--- src/rtl/pipe_reg_chain.sv ---
`timescale 1ns/1ps
`default_nettype none
// ============================================================================
// Module   : pipe_reg_chain
// Purpose  : Parametrised inter-stage pipeline register. It is a chain of
//            DEPTH registered stages, each WIDTH bits wide, with a valid bit
//            per stage. It supports valid/ready flow control, bubble
//            collapsing, a global advance enable and a synchronous flush.
// Revision : 1.0 - initial release
// ----------------------------------------------------------------------------
// Parameters
//   WIDTH      data bits per stage (>=1)
//   DEPTH      number of register stages (>=1, keep <=8 for timing)
// Ports
//   clk        rising-edge clock
//   reset      asynchronous assert, active-low reset
//   enable     global advance enable; 0 freezes all state
//   flush      synchronous clear of every valid bit
//   in_valid   upstream offers in_data
//   in_ready   chain accepts in_data this cycle
//   in_data    upstream payload
//   out_valid  out_data is valid
//   out_ready  downstream accepts out_data
//   out_data   payload of the last stage
//   occupancy  number of valid stages (only with PIPE_REG_CHAIN_OCC_EN)
// Build option
//   PIPE_REG_CHAIN_OCC_EN  when defined, adds the occupancy port and counter
// ============================================================================
module pipe_reg_chain #(
  parameter int WIDTH = 8,
  parameter int DEPTH = 2
) (
  input  logic             clk,
  input  logic             reset,
  input  logic             enable,
  input  logic             flush,
  input  logic             in_valid,
  output logic             in_ready,
  input  logic [WIDTH-1:0] in_data,
  output logic             out_valid,
  input  logic             out_ready,
  output logic [WIDTH-1:0] out_data
`ifdef PIPE_REG_CHAIN_OCC_EN
  ,
  output logic [$clog2(DEPTH+1)-1:0] occupancy
`endif
);

  logic [WIDTH-1:0] r_data [DEPTH];
  logic [DEPTH-1:0] r_v;
  logic [DEPTH-1:0] w_rdy;

  // The ready chain runs from the output back to the input. A running scalar
  // is used so that no bit of w_rdy is computed from another bit of itself.
  always_comb begin : p_ready
    logic l_chain;
    w_rdy   = '0;
    l_chain = !r_v[DEPTH-1] || out_ready;
    w_rdy[DEPTH-1] = l_chain;
    for (int i = DEPTH - 2; i >= 0; i--) begin
      // An empty stage can always take data. This is what collapses bubbles.
      l_chain  = !r_v[i] || l_chain;
      w_rdy[i] = l_chain;
    end
  end

  assign in_ready  = enable && !flush && w_rdy[0];
  assign out_valid = enable && !flush && r_v[DEPTH-1];
  assign out_data  = r_data[DEPTH-1];

  always_ff @(posedge clk or negedge reset) begin
    if (!reset) begin
      r_v <= '0;
      for (int i = 0; i < DEPTH; i++) begin
        r_data[i] <= '0;
      end
    end else if (flush) begin
      // Flush wins over enable. Only the valid bits clear; the payloads stay.
      r_v <= '0;
    end else if (enable) begin
      for (int i = DEPTH - 1; i > 0; i--) begin
        if (w_rdy[i]) begin
          r_v[i] <= r_v[i-1];
          // The payload of an invalid stage is don't-care. It is left alone
          // so the data flops do not toggle needlessly.
          if (r_v[i-1]) begin
            r_data[i] <= r_data[i-1];
          end
        end
      end
      if (w_rdy[0]) begin
        r_v[0] <= in_valid;
        if (in_valid) begin
          r_data[0] <= in_data;
        end
      end
    end
  end

`ifdef PIPE_REG_CHAIN_OCC_EN
  localparam int c_OCC_W = $clog2(DEPTH + 1);

  logic [c_OCC_W-1:0] r_occ;
  logic               w_in_xfer;
  logic               w_out_xfer;

  // Both transfers already imply enable=1 and flush=0.
  assign w_in_xfer  = in_valid && in_ready;
  assign w_out_xfer = out_valid && out_ready;

  // The counter tracks popcount(r_v). Shifting stages inside the chain never
  // changes the count. Only the two end transfers change it.
  always_ff @(posedge clk or negedge reset) begin
    if (!reset) begin
      r_occ <= '0;
    end else if (flush) begin
      r_occ <= '0;
    end else if (w_in_xfer && !w_out_xfer) begin
      r_occ <= r_occ + c_OCC_W'(1);
    end else if (!w_in_xfer && w_out_xfer) begin
      r_occ <= r_occ - c_OCC_W'(1);
    end
  end

  assign occupancy = r_occ;
`endif

endmodule
`default_nettype wire

--- config.mk ---
export PLATFORM = ihp-sg13g2
export DESIGN_NAME = pipe_reg_chain
export DESIGN_NICKNAME = d
export VERILOG_FILES = /design/src/rtl/pipe_reg_chain.sv
export SDC_FILE = /design/constraint.sdc
export NUM_CORES = 1
export LEC_CHECK = 0
export BUFFER_PORTS_ARGS = -buffer_cell sg13g2_buf_2
export CAP_MARGIN = 0
export CORE_AREA = 18 18 81 84
export CTS_CLUSTER_SIZE = 6
export DETAILED_ROUTE_END_ITERATION = 10
export DIE_AREA = 0 0 99 102
export PLACE_DENSITY = 0.68
export SETUP_SLACK_MARGIN = 0.2
export SLEW_MARGIN = 30
export SYNTH_ARGS = -nofsm -noshare
export SYNTH_HDL_FRONTEND = slang
export SYNTH_SLANG_ARGS = --single-unit
--- constraint.sdc ---
create_clock -name clk -period 1.2 [get_ports clk]
set_input_delay 0.06 -clock clk [delete_from_list [all_inputs] [get_ports clk]]
set_output_delay 0.06 -clock clk [all_outputs]
set_load 0.005 [all_outputs]
==> results of run 1 <==
[logic make-up (layout without fill, tap and decap cells)]
group	count (synthesis)	after routing	synth area share
AO/OA/AOI/OAI	5	5	0.0380
buffers and inverters	11	38	0.0537
flip-flops	18	18	0.637
multiplexers	16	16	0.210
AND/OR/NAND/NOR	8	8	0.0616
[layout by cell type, fill, tap and decap left out, types with 2 or more instances in the layout]
| cell type | instances |
|---|---|
| buf_2 | 29 |
| mux2_1 | 16 |
| dlygate4sd3_1 | 2 |
| a21oi_1 | 2 |
| inv_1 | 5 |
| nor2_1 | 2 |
| buf_1 | 2 |
| dfrbpq_1 | 18 |
| nand2_1 | 2 |
[power by group through the flow]
stage               Clock (W)  Sequential [W]  Combinational (W)
global route         0.000247         0.00106           0.000229
CTS                  0.000220         0.00105           0.000210
floorplan                   0         0.00104           0.000134
finish               0.000210         0.00105           0.000203
global placement            0         0.00106           0.000199
detailed placement          0         0.00106           0.000204
[how the worst max path moves through the flow]
stage / from / to / slack (ns) / cells past startpoint
final: r_v[1] / r_data[13] / 0.32 / 3
after global routing: r_v[1] / r_data[10] / 0.25 / 3
after CTS: r_v[0] / out_data[0] / 0.26 / 4
after detailed placement: r_v[0] / out_data[4] / 0.28 / 4
after global placement: r_v[0] / out_data[4] / 0.31 / 4
after floorplan: r_v[0] / out_data[0] / 0.36 / 3
[cells in the mapped netlist, drive strengths merged]
cell type   n  area [um^2]
nand2       2         14.5
inv         3         16.3
nor2        2         14.5
a22oi       1         10.8
nor2b       1         12.7
nand2b      1         14.5
mux2       16          290
buf         8         58.1
nor3        1         16.3
o21ai       1         9.07
nand3b      1         12.7
a21oi       3         32.7
dfrbpq     18          882
[flip-flops by register name (all words and copies together) (netlist names)]
name,count
r_v,2
out_data,8
r_data,8
[timing repair]
action | 4_1_cts | 5_1_grt
gates resized for setup | 0 | 1
hold buffers | 2 | 0
setup buffers | 0 | 0
endpoints found under the hold margin | 1 | 0
setup endpoints to repair | 0 | 8
[critical path: cells and delay by family (launching register included)]
| kind | cells | cell delay (ns) |
|---|---|---|
| AO/OA/AOI/OAI | 1 | 0.24 |
| flip-flops | 1 | 0.20 |
| multiplexers | 1 | 0.22 |
| AND/OR/NAND/NOR | 1 | 0.11 |
[routing by layer]
layer,wire length [um],global-route usage,share of wire,vias up
Metal1,-,-,-,258
Metal2,1120,0.0818,0.49,202
Metal3,1130,0.0613,0.50,6
Metal4,21,0,0.0093,0
Metal5,0,0,0,-
[cell type report]
type	count	area [um^2]
fill	260	2360
sequential	18	882
multi-input combinational	29	428
timing repair buffer	28	265
clock buffer	5	45.4
inverter	3	16.3
clock inverter	2	10.9
[through the flow]
step	hold slack [ns]	total power [W]	setup WS (ns)
floorplan	0.113	0.00118	0.359
global placement	0.189	0.00126	0.309
detailed placement	0.195	0.00127	0.284
CTS	0.0433	0.00148	0.261
global route	0.0417	0.00153	0.253
finish	0.0550	0.00146	0.322
==> qor.csv, run 1 <==
stage,metric,value,unit
run_status,status,completed,
worst_hold_path,Hold Crit Class,in -> reg,
final_layout,area grow syn2layout,19.0,%
flow_run,Max-Cap Viols,0,
routing,Initial DRT Pass Iterations,4,
sta,Final Hold Viols,0,
floorplan,Die W,99,um
power,NetSw,0.000235,W
routing,Vias/cell,5.48,
yosys,Synth Register Bits,18,
worst_setup_path,Worst setup SP type,register,
final_layout,Finished Layout Cells,85,
sta,Final setup viols,0,
sta,max-fanout violation count,0,
routing,number of vias in the routed layout,466,
final_layout,Nets,99,
yosys,synth unique cells,14,
sta,skew final,0.00355,ns
routing,Post-Route WL,2.27,mm
routing,DRC Markers,0,
sta,Slew Limit Fails,0,
worst_setup_path,Worst Path Required,1.27,ns
power,Internal Power,0.00123,W
sta,Final Cycle Share,0.732,
sta,Worst-Margin Slew,0.264,ns
power,Lkg Pwr,154,nW
yosys,synthesized instance count,58,
floorplan,# Taps,0,
placed_design,dpl cells,76,
power,switch share,0.161,
yosys,sequential fraction of the synthesis area,0.637,
yosys,Mean Syn Cell Area,23.9,um^2
floorplan,# IOs,24,
cts,Longest Clk Path Bufs,2,
power,peak supply drop,0.00247,V
cts,Skew-Pair Late Insertion Delay,0.18,ns
power,share of power burned in the clock network,0.143,
sta,Slew HR,0.895,
routing,"antenna viol nets, final",0,
worst_setup_path,Critical Path Slowest Stage Cell,a21oi_2,
worst_setup_path,reg2reg setup slack,0.32,ns
placed_design,area post-placement,1560,um^2
sta,Fin Setup TNS,0,ns
worst_setup_path,critical path cell sequence,nor2b_2 > a21oi_2 > mux2_1,
final_layout,Ant. Diodes,0,
grt,largest net degree at the start of global routing,9,
worst_setup_path,R2R Path End,r_data[13],
final_layout,Final Core Density,0.411,
worst_hold_path,Hold Startpoint,in_valid,
cts,Clock transition at path regs,0.05,ns
cts,CTS tree,done,
sta,RSZ-0062 raised after global routing,no,
cts,H-tree depth,2,
worst_setup_path,CP peak stage delay,0.24,ns
grt,initial antenna violation count,0,
final_layout,ratio of cells with drive above 1 in the final layout,0.388,
floorplan,# rows,17,
yosys,"Warnings, synthesis",1,
worst_setup_path,Worst Path Arrival,0.94,ns
worst_setup_path,reg-to-reg startpoint,r_v[1],
power,Seq pwr share,0.717,
worst_hold_path,hold depth,3,
routing,Routed WL per cell,26.7,um
grt,grt ovf,0,
floorplan,core outline area,4010,um^2
worst_setup_path,worst setup path category,reg -> reg,
placed_design,IO Port Bufs,23,
sta,Fmax,1140,MHz
grt,first-pass GRT wire length,3.69,mm
floorplan,Chip Height,102,um
worst_hold_path,Hold Path End,r_v[0],
grt,vias in the first global route,567,
cts,clock root cell,buf_2,
power,combinational fraction of design power,0.139,
power,Pwr per Cell Area,886,nW/um^2
yosys,Mapped Nets,72,
placed_design,HPWL after DPL,1.73,mm
worst_setup_path,CP max FO,8,
sta,fin crit period,0.878,ns
floorplan,die area,10100,um^2
cts,CTS sink count,18,
placed_design,routability cong.,0.509,
floorplan,Starting Density,0.345,
worst_setup_path,Worst Reg2Reg Path Length in Cells,3,
yosys,"Cell Area, Synth",1380,um^2
grt,Overall Global Routing Usage,0.0354,
cts,number of buffers created by CTS,5,
final_layout,"Non-Filler Cell Area, Final",1650,um^2
worst_setup_path,CP Capture Type,register,
routing,starting DRC count in detailed routing,52,
(Power assumes the default switching activity.)
==> run 2: changes to the inputs <==
PLACE_DENSITY = 0.7   (was 0.68)
clock period = 0.8 ns   (was 1.2 ns; I/O delays follow)
==> qor.csv, run 2 (synthesized netlist as in run 1, its figures left out) <==
stage,metric,value,unit,change
final_layout,ratio of cells with drive above 1 in the final layout,0.456,,+0.0673
worst_setup_path,CP max FO,6,,-2
sta,hold_ws,0.0305,ns,-0.0245 ns
grt,vias in the first global route,543,,-4.2%
power,Pwr per Cell Area,1270,nW/um^2,+43%
worst_setup_path,critical path cell sequence,nor2b_2 > a21oi_2 > buf_8 > mux2_1,,
final_layout,"Non-Filler Cell Area, Final",1740,um^2,+5.5%
floorplan,# IOs,24,,unchanged
floorplan,# Taps,0,,unchanged
cts,CTS sink count,18,,unchanged
final_layout,most frequent cells in the layout,"buf_2, dfrbpq_1, mux2_1",,
floorplan,die area,10100,um^2,unchanged
worst_hold_path,Hold Startpoint,in_valid,,
routing,Metal2 wire length,1.15,mm,+2.6%
floorplan,Chip Height,102,um,unchanged
routing,Vias/cell,5.33,,-2.7%
worst_setup_path,crit path buf inv count,1,,+1
placed_design,IO Port Bufs,23,,unchanged
routing,number of vias in the routed layout,480,,+3.0%
sta,Slew Limit Fails,0,,unchanged
power,peak supply drop,0.00487,V,+97%
grt,Overall Global Routing Usage,0.0337,,-0.00167
grt,first-pass GRT wire length,3.39,mm,-8.2%
final_layout,"commonest non-fill, non-tap cell in the layout",buf_2,,
sta,RSZ-0062 raised after global routing,yes,,
worst_setup_path,Critical path origin,r_v[1],,
routing,"antenna viol nets, final",0,,unchanged
routing,Metal3 routed WL,1.16,mm,+2.3%
worst_setup_path,Worst setup SP type,register,,
power,Tot Pwr,0.00221,W,+51%
worst_setup_path,"CP delay by family, top",flip-flops,,
cts,Clock transition at path regs,0.06,ns,about the same
run_status,violated checks,negative setup slack,,
worst_hold_path,Hold Path End,r_v[0],,
cts,number of buffers created by CTS,5,,unchanged
sta,Fmax,1250,MHz,+9.5%
routing,DRC Markers,0,,unchanged
routing,starting DRC count in detailed routing,26,,-50%
sta,Worst-Margin Slew,0.164,ns,-0.0998 ns
worst_setup_path,reg-to-reg startpoint,r_v[1],,
sta,skew final,0.00470,ns,+0.00115 ns
cts,H-tree depth,2,,unchanged
placed_design,routability cong.,0.524,,+3.1%
worst_setup_path,CP Capture Type,register,,
final_layout,Final Core Density,0.433,,+0.0226
placed_design,area post-placement,1630,um^2,+4.5%
worst_hold_path,hold depth,3,,unchanged
worst_setup_path,reg2reg setup slack,-0.002,ns,-0.32 ns
power,Lkg Pwr,151,nW,-1.6%
floorplan,core outline area,4010,um^2,unchanged
floorplan,Die W,99,um,unchanged
sta,Slew HR,0.934,,+0.0398
sta,Final setup viols,4,,+4
sta,fin crit period,0.802,ns,-0.0760 ns
grt,largest net degree at the start of global routing,8,,-1
final_layout,area grow syn2layout,25.6,%,
grt,grt ovf,0,,unchanged
cts,clock root cell,buf_2,,
placed_design,HPWL after DPL,1.80,mm,+4.2%
sta,Final Cycle Share,1.00,,+0.271
routing,Post-Route WL,2.30,mm,+1.5%
final_layout,Nets,104,,+5.1%
worst_setup_path,Worst Reg2Reg Path Length in Cells,4,,+1
routing,Routed WL per cell,25.6,um,-4.2%
worst_setup_path,R2R Path End,r_data[12],,
worst_setup_path,worst setup path category,reg -> reg,,
worst_setup_path,CP peak stage delay,0.20,ns,-0.04 ns
worst_setup_path,Worst Path Arrival,0.88,ns,-0.06 ns
flow_run,Max-Cap Viols,0,,unchanged
worst_setup_path,Worst Path Required,0.88,ns,-0.39 ns
cts,Longest Clk Path Bufs,2,,unchanged
grt,initial antenna violation count,0,,unchanged
sta,Final Hold Viols,0,,unchanged
cts,Skew-Pair Late Insertion Delay,0.19,ns,about the same
floorplan,# rows,17,,unchanged
run_status,status,"complete, but fails checks",,
worst_hold_path,Hold Crit Class,in -> reg,,
sta,Fin Setup TNS,-0.00555,ns,-0.00555 ns
floorplan,Starting Density,0.345,,unchanged
final_layout,Ant. Diodes,0,,unchanged
worst_setup_path,Critical Path Slowest Stage Cell,dfrbpq_2,,
sta,max-fanout violation count,0,,unchanged
sta,fin worst setup slack,-0.00207,ns,-0.324 ns
routing,Metal4 wire len,0,um,-100%
cts,CTS tree,done,,
routing,Initial DRT Pass Iterations,2,,-2
-- run 2: cell types whose count changed in the layout (fill, tap and decap cells not counted) --
cell	previous run	this run
buf_8	0	3
buf_2	29	31
a21oi_1	2	1
a21oi_2	1	2
buf_1	2	3
dfrbpq_1	18	17
dfrbpq_2	0	1
dlygate4sd3_1	2	1
nor2_1	2	1
nor2_2	0	1
-- run 2: per-stage QoR --
stage / instances / worst slack (ns)
final: 90 / -0.00207
after global routing: 90 / -0.0360
after CTS: 89 / -0.0000240
after detailed placement: 81 / 0.0100
after global placement: 81 / 0.0428
after floorplan: 58 / -0.0372
-- run 2: cell type report --
| class | count | area [um^2] |
|---|---|---|
| flip-flops and latches | 18 | 884 |
| repair buffers | 33 | 345 |
| clock buffers | 5 | 45.4 |
| fillers | 252 | 2270 |
| inverters | 3 | 16.3 |
| clock inverters | 2 | 10.9 |
| multi-input cells | 29 | 437 |
-- run 2: worst min-delay path: cells and delay by family --
kind	cells	cell delay, ns
compound gates	1	0.06
buf+inv	1	0.06
simple gates	1	0.03
-- run 2: how the worst max path moves through the flow --
stage | to | slack, ns | cells past startpoint
floorplan | out_data[0] | -0.04 | 3
global placement | out_data[3] | 0.04 | 4
detailed placement | out_data[3] | 0.01 | 4
CTS | out_data[2] | -0.00002 | 4
global route | out_data[5] | -0.04 | 4
finish | r_data[12] | -0.002 | 4
-- run 2: power by group --
part	total [W]	internal [W]	switching (W)
Clock	0.000324	0.000131	0.000193
Sequential	0.00157	0.00150	0.0000686
Combinational	0.000316	0.000216	0.000100
-- run 2: timing repair --
action                     in CTS  in global routing
hold endpoints to repair        2                  0
pin swaps                       1                  1
hold buffers                    1                  0
setup endpoints to repair      19                 20
setup buffers                   0                  1
gates resized for setup         1                  6
-- run 2: layer usage --
metal / track usage / part of all wire
Metal2: 0.0729 / 0.50
Metal3: 0.0624 / 0.50
Metal4: 0 / 0
Metal5: 0 / 0
==> run 3: changes to the inputs <==
PLACE_DENSITY = default   (was 0.7)
PLACE_DENSITY_LB_ADDON = 0.05   (was default)
SLEW_MARGIN = 0   (was 30)
==> qor.csv, run 3 (synthesized netlist as in run 1, its figures left out) <==
stage,metric,value,unit,change
run_status,status,completed,,
power,Lkg Pwr,151,nW,+0.15%
worst_hold_path,Hold Startpoint,in_data[3],,
final_layout,Nets,107,,+2.9%
routing,starting DRC count in detailed routing,15,,-42%
sta,Slew HR,0.910,,-0.0240
sta,hold_ws,0.0330,ns,+0.00251 ns
worst_setup_path,Worst setup SP type,register,,
sta,Final setup viols,0,,-4
routing,Post-Route WL,2.39,mm,+3.8%
placed_design,HPWL after DPL,1.76,mm,-2.7%
power,share of power burned in the clock network,0.152,,+0.005
grt,Overall Global Routing Usage,0.0362,,+0.00250
worst_setup_path,reg2reg setup slack,0.001,ns,about the same
power,Pwr per Cell Area,1270,nW/um^2,-0.18%
sta,fin crit period,0.799,ns,-0.00354 ns
routing,"antenna viol nets, final",0,,unchanged
sta,Slew Limit Fails,0,,unchanged
floorplan,# rows,17,,unchanged
floorplan,# Taps,0,,unchanged
grt,largest net degree at the start of global routing,9,,+1
worst_setup_path,worst setup path category,reg -> reg,,
cts,number of buffers created by CTS,5,,unchanged
cts,Clock transition at path regs,0.06,ns,about the same
worst_setup_path,reg-to-reg startpoint,r_v[1],,
placed_design,area post-placement,1620,um^2,-0.33%
floorplan,core outline area,4010,um^2,unchanged
final_layout,Ant. Diodes,0,,unchanged
sta,fin worst setup slack,0.00146,ns,+0.00354 ns
sta,Final Hold Viols,0,,unchanged
routing,Routed WL per cell,25.7,um,+0.43%
worst_setup_path,Worst Reg2Reg Path Length in Cells,4,,unchanged
worst_setup_path,Worst Path Arrival,0.87,ns,about the same
routing,number of vias in the routed layout,491,,+2.3%
placed_design,routability cong.,0.488,,-7.0%
placed_design,Placement Setup Slack,0.0302,ns,+0.0202 ns
grt,first-pass GRT wire length,3.57,mm,+5.3%
worst_setup_path,CP peak stage delay,0.19,ns,about the same
sta,Final Cycle Share,0.998,,-0.00442
floorplan,Chip Height,102,um,unchanged
routing,DRC Markers,0,,unchanged
power,NetSw,0.000371,W,+2.5%
grt,initial antenna violation count,0,,unchanged
sta,skew final,0.0101,ns,+0.00539 ns
worst_setup_path,Worst Path Required,0.87,ns,about the same
final_layout,"commonest non-fill, non-tap cell in the layout",buf_2,,
worst_hold_path,hold depth,2,,-1
sta,max-fanout violation count,0,,unchanged
floorplan,Starting Density,0.345,,unchanged
routing,Initial DRT Pass Iterations,4,,+2
cts,Longest Clk Path Bufs,2,,unchanged
worst_setup_path,CP max FO,8,,+2
power,peak supply drop,0.00364,V,-25%
flow_run,Max-Cap Viols,0,,unchanged
final_layout,ratio of cells with drive above 1 in the final layout,0.419,,-0.0362
final_layout,area grow syn2layout,26.2,%,
worst_setup_path,R2R Path End,out_data[4],,
floorplan,Die W,99,um,unchanged
cts,Skew-Pair Late Insertion Delay,0.19,ns,about the same
sta,Fmax,1250,MHz,+0.44%
grt,grt ovf,0,,unchanged
cts,H-tree depth,2,,unchanged
worst_setup_path,CP Capture Type,register,,
floorplan,# IOs,24,,unchanged
grt,vias in the first global route,534,,-1.7%
cts,clock root cell,buf_2,,
power,Internal Power,0.00185,W,about the same
placed_design,IO Port Bufs,23,,unchanged
worst_setup_path,Critical Path Slowest Stage Cell,dfrbpq_1,,
power,switch share,0.167,,+0.00347
power,combinational fraction of design power,0.140,,-0.003
worst_hold_path,Hold Path End,r_data[11],,
worst_hold_path,Hold Crit Class,in -> reg,,
final_layout,most frequent cells in the layout,"buf_2, dfrbpq_1, mux2_1",,
final_layout,"Non-Filler Cell Area, Final",1750,um^2,+0.52%
cts,CTS tree,done,,
sta,Worst-Margin Slew,0.224,ns,+0.0602 ns
cts,CTS sink count,18,,unchanged
worst_setup_path,critical path cell sequence,nor2b_2 > nor3_2 > buf_8 > mux2_1,,
routing,Vias/cell,5.28,,-1.0%
floorplan,die area,10100,um^2,unchanged
final_layout,Filler cells,245,,-2.8%
power,Seq pwr share,0.708,,-0.002
sta,RSZ-0062 raised after global routing,yes,,
==> run 3: changes by cell type in the layout (fill, tap and decap cells not counted), sizes merged <==
cell | before | now
buf | 37 | 39
dlygate4sd3 | 1 | 2
==> run 3: timing repair <==
item,4_1_cts,5_1_grt
resized for setup,0,3
setup buffers,3,1
gates cloned,0,0
setup endpoints to repair,19,20
hold buffers,1,1
endpoints found under the hold margin,2,1
pin swaps,3,3
==> run 3: power by group through the flow <==
stage               Clock, W  Sequential [W]  Combinational [W]
global placement           0         0.00159           0.000312
detailed placement         0         0.00159           0.000312
global route        0.000394         0.00159           0.000341
finish              0.000337         0.00157           0.000311
floorplan                  0         0.00156           0.000200
CTS                 0.000352         0.00157           0.000316
==> run 3: final cells by class <==
class | count | area [um^2] | area share
clock buffer | 5 | 45.4 | 0.0260
clock inverter | 2 | 10.9 | 0.00623
inverter | 3 | 18.1 | 0.0104
multi-input combinational | 29 | 432 | 0.247
sequential | 18 | 882 | 0.505
timing repair buffer | 36 | 359 | 0.206
==> run 3: stage by stage <==
step / setup TNS [ns] / cells / utilization / power, W
finish: 0 / 93 / 0.436 / 0.00222
global route: -0.202 / 93 / 0.436 / 0.00233
CTS: 0 / 91 / 0.428 / 0.00224
detailed placement: 0 / 80 / 0.405 / 0.00191
global placement: 0 / 80 / 0.405 / 0.00190
floorplan: -0.298 / 58 / - / 0.00176
==> run 3: how the worst max path moves through the flow <==
stage | from | to | depth (start not counted)
after floorplan | r_v[1] | out_data[0] | 3
after global placement | flush | out_data[4] | 5
after detailed placement | flush | out_data[2] | 5
after CTS | r_v[1] | r_data[13] | 4
after global routing | r_v[1] | r_data[13] | 4
final | r_v[1] | out_data[4] | 4
==> run 3: worst max-delay path: cells and delay by family (launching register included) <==
family | cells | cell delay, ns
buffers and inverters | 1 | 0.11
DFF | 1 | 0.19
muxes | 1 | 0.15
and+or+nand+nor | 2 | 0.21
==> run 3: routing by layer <==
metal / wire length (um) / global-route usage / share of wire
Metal2: 1300 / 0.0907 / 0.55
Metal3: 1070 / 0.0572 / 0.45
Metal5: 0 / 0 / 0
Metal4: 10 / 0 / 0.0042
